--- src/rtl/pipeline_run_ctrl.sv ---
// Run-control sequencer for Pipeline_top: reset hold, run, halt, single-step, and the
// saturating cycle/retire counters. Every output is a flop loaded from next-state values.
module pipeline_run_ctrl #(
  parameter int CNT_W      = 32,
  parameter int RST_CYCLES = 2
) (
  input  logic             clk,
  input  logic             rst,
  input  logic             start,
  input  logic             step,
  input  logic             halt_req,
  input  logic [CNT_W-1:0] cycle_limit,
  input  logic [CNT_W-1:0] retire_limit,
  input  logic             retire_valid,
  output logic             core_rst_n,
  output logic             core_stall,
  output logic             busy,
  output logic             done,
  output logic [1:0]       done_cause,
  output logic [CNT_W-1:0] cycle_count,
  output logic [CNT_W-1:0] instr_retired
);

  localparam int RC_W = $clog2(RST_CYCLES + 1);

  localparam logic [1:0] CAUSE_STEP   = 2'b00;
  localparam logic [1:0] CAUSE_CYCLES = 2'b01;
  localparam logic [1:0] CAUSE_RETIRE = 2'b10;
  localparam logic [1:0] CAUSE_HALT   = 2'b11;

  typedef enum logic [2:0] {
    S_IDLE,
    S_RESET_CORE,
    S_RUN,
    S_STEP,
    S_HALTED
  } state_t;

  state_t           state, state_nxt;
  logic [CNT_W-1:0] cyc_lim, ret_lim, cyc_lim_nxt, ret_lim_nxt;
  logic [CNT_W-1:0] cyc_nxt, ret_nxt, cyc_inc, ret_inc;
  logic [RC_W-1:0]  rst_cnt, rst_cnt_nxt;
  logic [1:0]       cause_nxt;
  logic             done_nxt;
  logic             hit_ret, hit_cyc;

  // Saturating increments; limit hits are judged on the post-increment values.
  always_comb begin
    cyc_inc = (&cycle_count) ? cycle_count : cycle_count + CNT_W'(1);
    ret_inc = (retire_valid && !(&instr_retired)) ? instr_retired + CNT_W'(1) : instr_retired;
    hit_ret = (ret_lim != '0) && (ret_inc == ret_lim);
    hit_cyc = (cyc_lim != '0) && (cyc_inc == cyc_lim);
  end

  always_comb begin
    state_nxt   = state;
    cyc_nxt     = cycle_count;
    ret_nxt     = instr_retired;
    cyc_lim_nxt = cyc_lim;
    ret_lim_nxt = ret_lim;
    rst_cnt_nxt = rst_cnt;
    cause_nxt   = done_cause;
    done_nxt    = 1'b0;
    case (state)
      S_IDLE, S_HALTED: begin
        if (start) begin
          state_nxt   = S_RESET_CORE;
          cyc_nxt     = '0;
          ret_nxt     = '0;
          cause_nxt   = CAUSE_STEP;
          cyc_lim_nxt = cycle_limit;
          ret_lim_nxt = retire_limit;
          rst_cnt_nxt = RC_W'(RST_CYCLES);
        end else if (state == S_HALTED && step) begin
          state_nxt = S_STEP;
        end
      end
      S_RESET_CORE: begin
        if (rst_cnt <= RC_W'(1)) begin
          state_nxt = S_RUN;
        end else begin
          rst_cnt_nxt = rst_cnt - RC_W'(1);
        end
      end
      S_RUN: begin
        cyc_nxt = cyc_inc;
        ret_nxt = ret_inc;
        if (hit_ret) begin
          state_nxt = S_HALTED;
          cause_nxt = CAUSE_RETIRE;
          done_nxt  = 1'b1;
        end else if (hit_cyc) begin
          state_nxt = S_HALTED;
          cause_nxt = CAUSE_CYCLES;
          done_nxt  = 1'b1;
        end else if (halt_req) begin
          state_nxt = S_HALTED;
          cause_nxt = CAUSE_HALT;
          done_nxt  = 1'b1;
        end
      end
      S_STEP: begin
        cyc_nxt = cyc_inc;
        ret_nxt = ret_inc;
        // A retirement completes the step even if halt_req arrives alongside it.
        if (retire_valid) begin
          state_nxt = S_HALTED;
          cause_nxt = CAUSE_STEP;
          done_nxt  = 1'b1;
        end else if (halt_req) begin
          state_nxt = S_HALTED;
          cause_nxt = CAUSE_HALT;
          done_nxt  = 1'b1;
        end
      end
      default: state_nxt = S_IDLE;
    endcase
  end

  always_ff @(posedge clk) begin
    if (rst) begin
      state         <= S_IDLE;
      cycle_count   <= '0;
      instr_retired <= '0;
      cyc_lim       <= '0;
      ret_lim       <= '0;
      rst_cnt       <= '0;
      done_cause    <= CAUSE_STEP;
      done          <= 1'b0;
      core_rst_n    <= 1'b0;
      core_stall    <= 1'b1;
      busy          <= 1'b0;
    end else begin
      state         <= state_nxt;
      cycle_count   <= cyc_nxt;
      instr_retired <= ret_nxt;
      cyc_lim       <= cyc_lim_nxt;
      ret_lim       <= ret_lim_nxt;
      rst_cnt       <= rst_cnt_nxt;
      done_cause    <= cause_nxt;
      done          <= done_nxt;
      core_rst_n    <= !(state_nxt == S_IDLE || state_nxt == S_RESET_CORE);
      core_stall    <= !(state_nxt == S_RUN || state_nxt == S_STEP);
      busy          <= (state_nxt == S_RESET_CORE) || (state_nxt == S_RUN) || (state_nxt == S_STEP);
    end
  end

endmodule

--- config.mk ---
export PLATFORM = asap7
export DESIGN_NAME = pipeline_run_ctrl
export DESIGN_NICKNAME = d
export VERILOG_FILES = /design/src/rtl/pipeline_run_ctrl.sv
export SDC_FILE = /design/constraint.sdc
export NUM_CORES = 1
export LEC_CHECK = 0
export BUFFER_PORTS_ARGS = -buffer_cell BUFx2_ASAP7_75t_R
export CELL_PAD_IN_SITES_DETAIL_PLACEMENT = 0
export CELL_PAD_IN_SITES_GLOBAL_PLACEMENT = 2
export CORE_ASPECT_RATIO = 1.1
export CORE_MARGIN = 1.5
export CORE_UTILIZATION = 38
export CORNER = BC
export DETAILED_ROUTE_END_ITERATION = 12
export PLACE_DENSITY_LB_ADDON = 0.2
export SYNTH_ARGS = -nofsm -noshare
export SYNTH_HDL_FRONTEND = slang
export SYNTH_SLANG_ARGS = --single-unit
export TNS_END_PERCENT = 30
--- constraint.sdc ---
# times in ps, capacitances in fF
create_clock -name clk -period 390 [get_ports clk]
set_input_delay 78 -clock clk [delete_from_list [all_inputs] [get_ports clk]]
set_output_delay 78 -clock clk [all_outputs]
set_load 5 [all_outputs]
==> impl_metrics.ini, run 1 <==
[logic_synthesis]
yosysTopAreaCellShare = 0.303
syn-cell-area_um2 = 134
synthArstFlopShare = 0
ys_ff_latch = 139
synth.distinct_cells = 37
yosysMostFrequentCell = DFFHQNx1
synthTopCellsByCount = DFFHQNx1, INVx1, OA211x2
ys_seq_area_frac = 0.303
syn-num-nets = 1141
synth_ff_type = DFFHQNx1
netlist_instances = 1071
ys_top_cells_by_area = DFFHQNx1, OA211x2, XNOR2x2
synth_top_area_cell = DFFHQNx1
yosys_warnings = 1
syn_avg_cell_area_um2 = 0.125

[global_route]
grt_pass1_wl_um = 5820
grt_pass1_vias = 9851
grt_max_degree = 64
grt.overflow.total = 0
grtUsageTotal = 0.101

[drt]
wl_per_cell_um = 2.88
ant_nets = 0
vias = 10800
viasPerCell = 7.79
drc = 0
dr.pass1.iters = 6
drt_iter0_markers = 216
drt_wl_total_um = 3980

[clock_tree]
clockBufferDepth = 2
root_buffer = BUFx4
cts_sinks = 139
path_clk_slew_ps = 16
cts_buffers = 17
clkLatencyLatePin_ps = 66
post_cts_resized = 0
cts_tree = built
htree_levels = 4
ctsHoldBuffers = 0
cts_setup_buffers = 0

[critical_path]
cpMostUsedCell = OR5x1
critical_path.cell_chain = OR5x1 -> OR4x1 -> BUFx6f -> OA21x2 -> OA211x2 -> OR5x1 -> OR5x1 -> OR5x1 -> OA211x2 -> AO21x2 -> OR3x1
critPathMaxStageDelay_ps = 45
crit_type = flop to flop
r2r_cells = 11
cp.arrival_ps = 436
setup.worst_path.start_class = flop
critPathSlowestCell = OR5x1
cp_data_required_time_ps = 452
critPathCaptureType = flop
worstPathMaxFanout = 22

[power_and_ir_drop]
power.static_leakage_nw = 108
powerDensity_mw_per_mm2 = 10100
ir_drop_uv = 3430

[floorplanning]
die_area_um2 = 473
start_util = 0.386
ios = 140
die_y_um = 22.7
num_rows = 72
core_um2 = 346
die_w_um = 20.9

[finish]
final_area_um2 = 155
fillers = 1858
area_delta_synth_final_pct = 16.2
antenna_cells = 0
fin_nets = 1297
drive_above_1_share = 0.444

[placement]
placed_cell_area_um2 = 149
hpwlAfterDp_um = 3050
port_buffers = 139
place.gp.congestion = 0.589

[hold_path]
min_delay_path_depth = 2
hold_path_class = input port to flop

[sta]
hold_viol = 0
fin_crit_ps = 374
skew_ps = 5.16
slew_viol_final = 0
tightest_slew_ps = 144
setup_violations = 0
min_period_over_period = 0.959
slew_headroom = 0.550
finalSetupTns_ps = 0
grt_setup_unrepaired = false
fmax_mhz = 2670

[run]
cap_violations = 0

[outcome]
status = finished clean
==> sequential cells by signal, summed over array words and instances (netlist names) <==
register,cells
cycle_count,32
rst_cnt,2
core_rst_n,1
core_stall,1
done_cause,2
done,1
cyc_lim,32
ret_lim,32
instr_retired,32
busy,1
state,3
==> through the flow <==
stage	util	power, mW	hold slack, ps	instances	setup WS, ps
after global placement	0.430	0.948	49.0	1352	19.9
after floorplan	-	0.890	40.8	1071	21.0
after global routing	0.448	1.60	26.5	1384	8.54
after CTS	0.448	1.57	28.1	1384	19.2
after detailed placement	0.430	0.947	48.5	1352	16.7
final	0.448	1.56	31.1	1384	16.0
==> critical path, delay by kind of cell (launching register included) <==
family | cells | cell delay [ps]
flops | 1 | 42
buf+inv | 1 | 24
simple gates | 6 | 199
compound gates | 4 | 98
==> layer usage <==
metal	up-vias	global-route usage	wire (um)	share of wire
M1	4132	-	-	-
M2	5971	0.210	1480	0.37
M3	571	0.222	2090	0.53
M4	101	0.0289	284	0.071
M5	0	0.0244	126	0.032
M6	0	0	0	0
M7	-	0	0	0
==> cell usage in the layout, fill, tap and decap left out, types with 38 or more instances in the layout <==
cell / count
BUFx3: 71
INVx1: 108
XNOR2x2: 54
OA21x2: 50
AO21x1: 51
OR4x1: 42
DFFHQNx1: 139
OA211x2: 80
OR2x2: 44
NOR2x1: 38
BUFx2: 139
OR3x1: 51
NAND2x1: 67
==> cells by family (layout without fill, tap and decap cells) <==
logic type      count (synthesis)  count (layout)  share of synthesized area
simple gates                  376             376                      0.269
flops                         139             139                      0.303
buf+inv                       188             357                     0.0800
compound gates                291             291                      0.255
xor+xnor                       77              77                     0.0924
==> path summary, 6_finish.rpt <==
kind | start | endpoint | slack [ps]
worst max-delay path | cycle_count[11]$_SDFFE_PP0P_ | core_rst_n$_SDFF_PP0_ | 16
worst min-delay path | retire_limit[18] | ret_lim[18]$_SDFFE_PP0P_ | 31
worst max register to register | cycle_count[11]$_SDFFE_PP0P_ | core_rst_n$_SDFF_PP0_ | 16
worst min register to register | cycle_count[5]$_SDFFE_PP0P_ | cycle_count[5]$_SDFFE_PP0P_ | 49
==> area by class of cell <==
| class | count | area [um^2] | area share |
|---|---|---|---|
| flip-flops and latches | 139 | 40.5 | 0.261 |
| repair buffers | 215 | 17.1 | 0.110 |
| clock inverters | 12 | 1.60 | 0.0103 |
| clock buffers | 20 | 4.68 | 0.0301 |
| well taps | 144 | 4.20 | 0.0270 |
| multi-input cells | 744 | 82.4 | 0.531 |
| inverters | 110 | 4.84 | 0.0312 |
==> power by group <==
group | switching [mW] | internal [mW]
combinational | 0.148 | 0.165
sequential | 0.0326 | 0.584
clock | 0.266 | 0.368
total | 0.446 | 1.12
Note: power is estimated with default switching activity, not from simulation.
==> run 2, diff against run 1 <==
ABC_AREA = 1   (was unset)
==> run 2 against run 1 <==
Effect of this change: maximum frequency about the same; highest routed layer unchanged; sequential power down 1%; sequential share of layout area is 1.8 points lower; wire length is 2.3% higher; global-route usage shrank 0.49 points; largest cell class unchanged; critical endpoint is now state[1]$_SDFF_PP0_.
==> impl_metrics.ini, run 2 <==
[placement]
hpwlAfterDp_um = 3130
place.gp.congestion = 0.584
dp.cells = 1553
placed_cell_area_um2 = 161
preCtsSetupSlack_ps = 13.1
port_buffers = 139

[hold_path]
hold-path-endpoint = ret_lim[21]$_SDFFE_PP0P_
min_from = retire_limit[21]
min_delay_path_depth = 2
hold_path_class = input port to flop

[global_route]
grt_pass1_wl_um = 6100
grt_pass1_vias = 10500
grtUsagem4 = 0.0259
use_m2 = 0.194
busiest_layer = M3
grtUsageTotal = 0.0956
grt_max_degree = 129
use_m3 = 0.214
grt.overflow.total = 0

[finish]
final_area_um2 = 167
fin_cells = 1591
area.sequential_um2 = 40.5
mostFrequentLayoutCell = NAND2x1
antenna_cells = 0
fillers = 2121
layout_common_cells = NAND2x1, INVx1, NOR2x1
area_delta_synth_final_pct = 12.8
multi_input_area_um2 = 94.2
fin_nets = 1496
drive_above_1_share = 0.325

[sta]
setup_ws_ps = 16.2
tightest_slew_ps = 272
slew_headroom = 0.150
finalSetupTns_ps = 0
fin_crit_ps = 374
fmax_mhz = 2680
hold-worst-slack_ps = 27.3
skew_ps = 4.19
min_period_over_period = 0.958
grt_setup_unrepaired = false
hold_viol = 0
slew_viol_final = 0
setup_violations = 0

[clock_tree]
ctsHoldBuffers = 0
cts_buffers = 17
htree_levels = 4
cts_tree = built
clkLatencyLatePin_ps = 65
clockBufferDepth = 2
path_clk_slew_ps = 13
cts_sinks = 139
root_buffer = BUFx4

[drt]
wl_per_cell_um = 2.56
viasPerCell = 7.00
ant_nets = 0
drt_wl_total_um = 4070
vias = 11100
drc = 0
drt_iter0_markers = 177
dr.pass1.iters = 4

[floorplanning]
num_rows = 76
ios = 140
die_w_um = 21.8
die_area_um2 = 517
die_y_um = 23.7
start_util = 0.384
core_um2 = 386

[logic_synthesis]
synthTopCellsByCount = NAND2x1, INVx1, NOR2x1
synthArstFlopShare = 0
syn-num-nets = 1355
ys_seq_area_frac = 0.274
yosysMostFrequentCell = NAND2x1
netlist_instances = 1285
ys_ff_latch = 139
synth_ff_type = DFFHQNx1
syn-cell-area_um2 = 148
syn_avg_cell_area_um2 = 0.115
synth.distinct_cells = 33
yosysTopAreaCellShare = 0.274
ys_top_cells_by_area = DFFHQNx1, NAND2x1, NOR2x1
synth_top_area_cell = DFFHQNx1
yosys_warnings = 1

[critical_path]
r2r_cells = 17
cp.arrival_ps = 424
crit_type = flop to flop
worstPathMaxFanout = 10
critPathCaptureType = flop
r2r-end = state[1]$_SDFF_PP0_
r2r_setup_slack_ps = 16
setup.worst_path.start_class = flop
worstReg2RegStart = instr_retired[17]$_SDFFE_PP0P_
cp_data_required_time_ps = 440

[run]
cap_violations = 0

[power_and_ir_drop]
power.static_leakage_nw = 108
powerDensity_mw_per_mm2 = 8780
ir_drop_uv = 3500

[outcome]
status = finished clean
[run 2: worst max path at each step]
stage | startpoint | end | slack, ps
after global routing | instr_retired[17]$_SDFFE_PP0P_ | core_stall$_SDFF_PP1_ | 3
final | instr_retired[17]$_SDFFE_PP0P_ | state[1]$_SDFF_PP0_ | 16
after detailed placement | cycle_count[0]$_SDFFE_PP0P_ | core_stall$_SDFF_PP1_ | 13
after floorplan | retire_valid | core_stall$_SDFF_PP1_ | 35
after global placement | cycle_count[0]$_SDFFE_PP0P_ | core_stall$_SDFF_PP1_ | 16
after CTS | cycle_count[0]$_SDFFE_PP0P_ | state[1]$_SDFF_PP0_ | 13
[run 2: layout make-up]
class	instances	share of cell area
Clock buffer	29	0.0296
Timing Repair Buffer	179	0.0834
Multi-Input combinational cell	891	0.564
Inverter	198	0.0527
Sequential cell	139	0.243
Tap cell	152	0.0265
Clock inverter	3	0.00148
[run 2: timing repair]
action / 4_1_cts / 5_1_grt
gates resized for setup: 0 / 2
endpoints found under the setup margin: 0 / 2
setup buffers: 0 / 6
[run 2: logic make-up after synthesis]
group,Yosys count,synth area share
compound gates,312,0.234
xor+xnor,53,0.0574
flops,139,0.274
simple gates,526,0.344
buf+inv,255,0.0911
[run 2: stage by stage]
stage	total power [mW]	utilization
finish	1.47	0.433
global route	1.51	0.433
CTS	1.48	0.432
detailed placement	0.916	0.418
global placement	0.916	0.418
floorplan	0.864	-
[run 2: worst max-delay path, stage by stage, from the launching register on]
cell,delay [ps]
DFFHQNx1,50
NOR2x1,19
NAND2x1,17
NOR2x1,23
NAND2x2,26
INVx1,22
NAND2x2,32
NAND2x1,15
NAND2x1,14
XNOR2x2,26
NAND2x1,10
NOR2x1,12
NAND2x1,13
NOR2x1,14
NAND2x2,15
AND2x4,16
AOI21x1,15
NOR2x2,15
[run 2: report_power, final]
group / internal, mW / total [mW] / switching [mW]
sequential: 0.583 / 0.608 / 0.0254
combinational: 0.138 / 0.291 / 0.153
clock: 0.342 / 0.567 / 0.225
total: 1.06 / 1.47 / 0.404
[run 2: layer usage]
layer  wire, um  share of wire
M2         1520           0.37
M3         2170           0.53
M4          244          0.060
M5          142          0.035
M6            0              0
M7            0              0
==> run 3, diff against run 2 <==
CORE_UTILIZATION = 30   (was 38)
==> run 3 against run 2 <==
Effect of this change: sequential power barely moved; non-clock buffer count up 9; final cell count increased by 1.6%; via count shrank 1.0%; total power increased by 11%; critical path depth increased by 3; clock skew up 3.6 ps; clock-buffer cell count shrank 7; first-iteration DRC count up 2.3%; register-to-register slack about the same.
==> impl_metrics.ini, run 3 (synthesis results as in run 2) <==
[outcome]
status = finished clean

[finish]
layout_common_cells = NAND2x1, INVx1, NOR2x1
mostFrequentLayoutCell = NAND2x1
antenna_cells = 0
multi_input_area_um2 = 94.1
area_delta_synth_final_pct = 14.8
fin_util = 0.350
fillers = 2531
drive_above_1_share = 0.328
area.sequential_um2 = 40.5
fin_nets = 1505

[drt]
drt_wl_total_um = 4290
wl_per_cell_um = 2.65
vias = 11000
viasPerCell = 6.82
drc = 0
drt_iter0_markers = 181
ant_nets = 0
dr.pass1.iters = 3

[clock_tree]
clkLatencyLatePin_ps = 64
cts_tree = built
cts_sinks = 139
cts_buffers = 17
ctsHoldBuffers = 0
path_clk_slew_ps = 10
htree_levels = 4
clockBufferDepth = 2
root_buffer = BUFx8

[sta]
fmax_mhz = 2670
slew_headroom = 0.557
skew_ps = 7.74
setup_ws_ps = 14.8
fin_crit_ps = 375
min_period_over_period = 0.962
tightest_slew_ps = 142
hold_viol = 0
grt_setup_unrepaired = false
finalSetupTns_ps = 0
slew_viol_final = 0
setup_violations = 0

[run]
cap_violations = 0

[global_route]
grt_pass1_wl_um = 6260
grt.overflow.total = 0
grtUsageTotal = 0.0813
grt_pass1_vias = 10400
grt_max_degree = 99

[placement]
preCtsSetupSlack_ps = 10.3
port_buffers = 139
place.gp.congestion = 0.567
hpwlAfterDp_um = 3340

[critical_path]
crit_type = flop to flop
critPathMaxStageDelay_ps = 50
critPathCaptureType = flop
critical_path.cell_chain = NOR2x1 -> NAND2x1 -> NOR2x1 -> NAND2x2 -> INVx1 -> NAND2x2 -> BUFx6f -> NAND2x1 -> NOR2x1 -> OAI21x1 -> NAND2x1 -> NAND2x1 -> NOR2x1 -> NAND2x1 -> NOR2x1 -> NAND2x2 -> AND2x4 -> AOI21x1 -> NOR2x2 -> INVx4
cp.arrival_ps = 425
worstPathMaxFanout = 6
setup.worst_path.start_class = flop
cp_data_required_time_ps = 440
critPathSlowestCell = DFFHQNx1

[floorplanning]
die_w_um = 24.2
core_um2 = 486
die_area_um2 = 636
start_util = 0.305
num_rows = 85
ios = 140
die_y_um = 26.3

[power_and_ir_drop]
ir_drop_uv = 3330
p_total_mw = 1.63
powerDensity_mw_per_mm2 = 9600
power.static_leakage_nw = 111

[hold_path]
hold_path_class = input port to flop
run 3: power breakdown:
part           switching (mW)  leakage (nW)  internal [mW]  total [mW]
Sequential             0.0255          22.6          0.584       0.610
Combinational           0.153          82.1          0.138       0.292
Clock                   0.275          6.58          0.455       0.730
run 3: through the flow:
step	cell area (um^2)	hold slack, ps	instances
after CTS	169	20.6	1604
after global routing	170	25.1	1617
final	170	29.0	1617
after floorplan	148	48.7	1285
after detailed placement	162	50.6	1573
after global placement	162	50.2	1573
run 3: final cells by class:
class	instances	area share
inverter	198	0.0517
timing repair buffer	188	0.0869
multi-input combinational	891	0.554
clock inverter	9	0.00437
clock buffer	22	0.0358
sequential	139	0.238
tap	170	0.0292
run 3: layer usage:
layer,GRT usage,vias to the layer above,routed length (um)
M7,0,-,0
M3,0.175,369,2230
M2,0.167,6090,1690
M4,0.0275,112,234
M6,0,0,0
M1,-,4456,-
M5,0.0240,0,136
run 3: final timing paths:
| check | start | to | slack (ps) | depth (start not counted) |
|---|---|---|---|---|
| setup / recovery | instr_retired[18]$_SDFFE_PP0P_ | core_stall$_SDFF_PP1_ | 15 | 20 |
| hold / removal | cycle_limit[23] | cyc_lim[23]$_SDFFE_PP0P_ | 29 | 2 |
| setup reg to reg | instr_retired[18]$_SDFFE_PP0P_ | core_stall$_SDFF_PP1_ | 15 | 20 |
| hold reg to reg | cycle_count[31]$_SDFFE_PP0P_ | cycle_count[31]$_SDFFE_PP0P_ | 51 | 2 |
run 3: critical path, delay by kind of cell, from the launching register on:
family          cells  cell delay, ps
compound gates      2              28
flops               1              50
simple gates       15             229
buf+inv             3              46
run 3: what timing repair did:
| action | in CTS | in global routing |
|---|---|---|
| setup buffers | 0 | 13 |
| endpoints found under the setup margin | 0 | 4 |
| gates resized for setup | 0 | 0 |
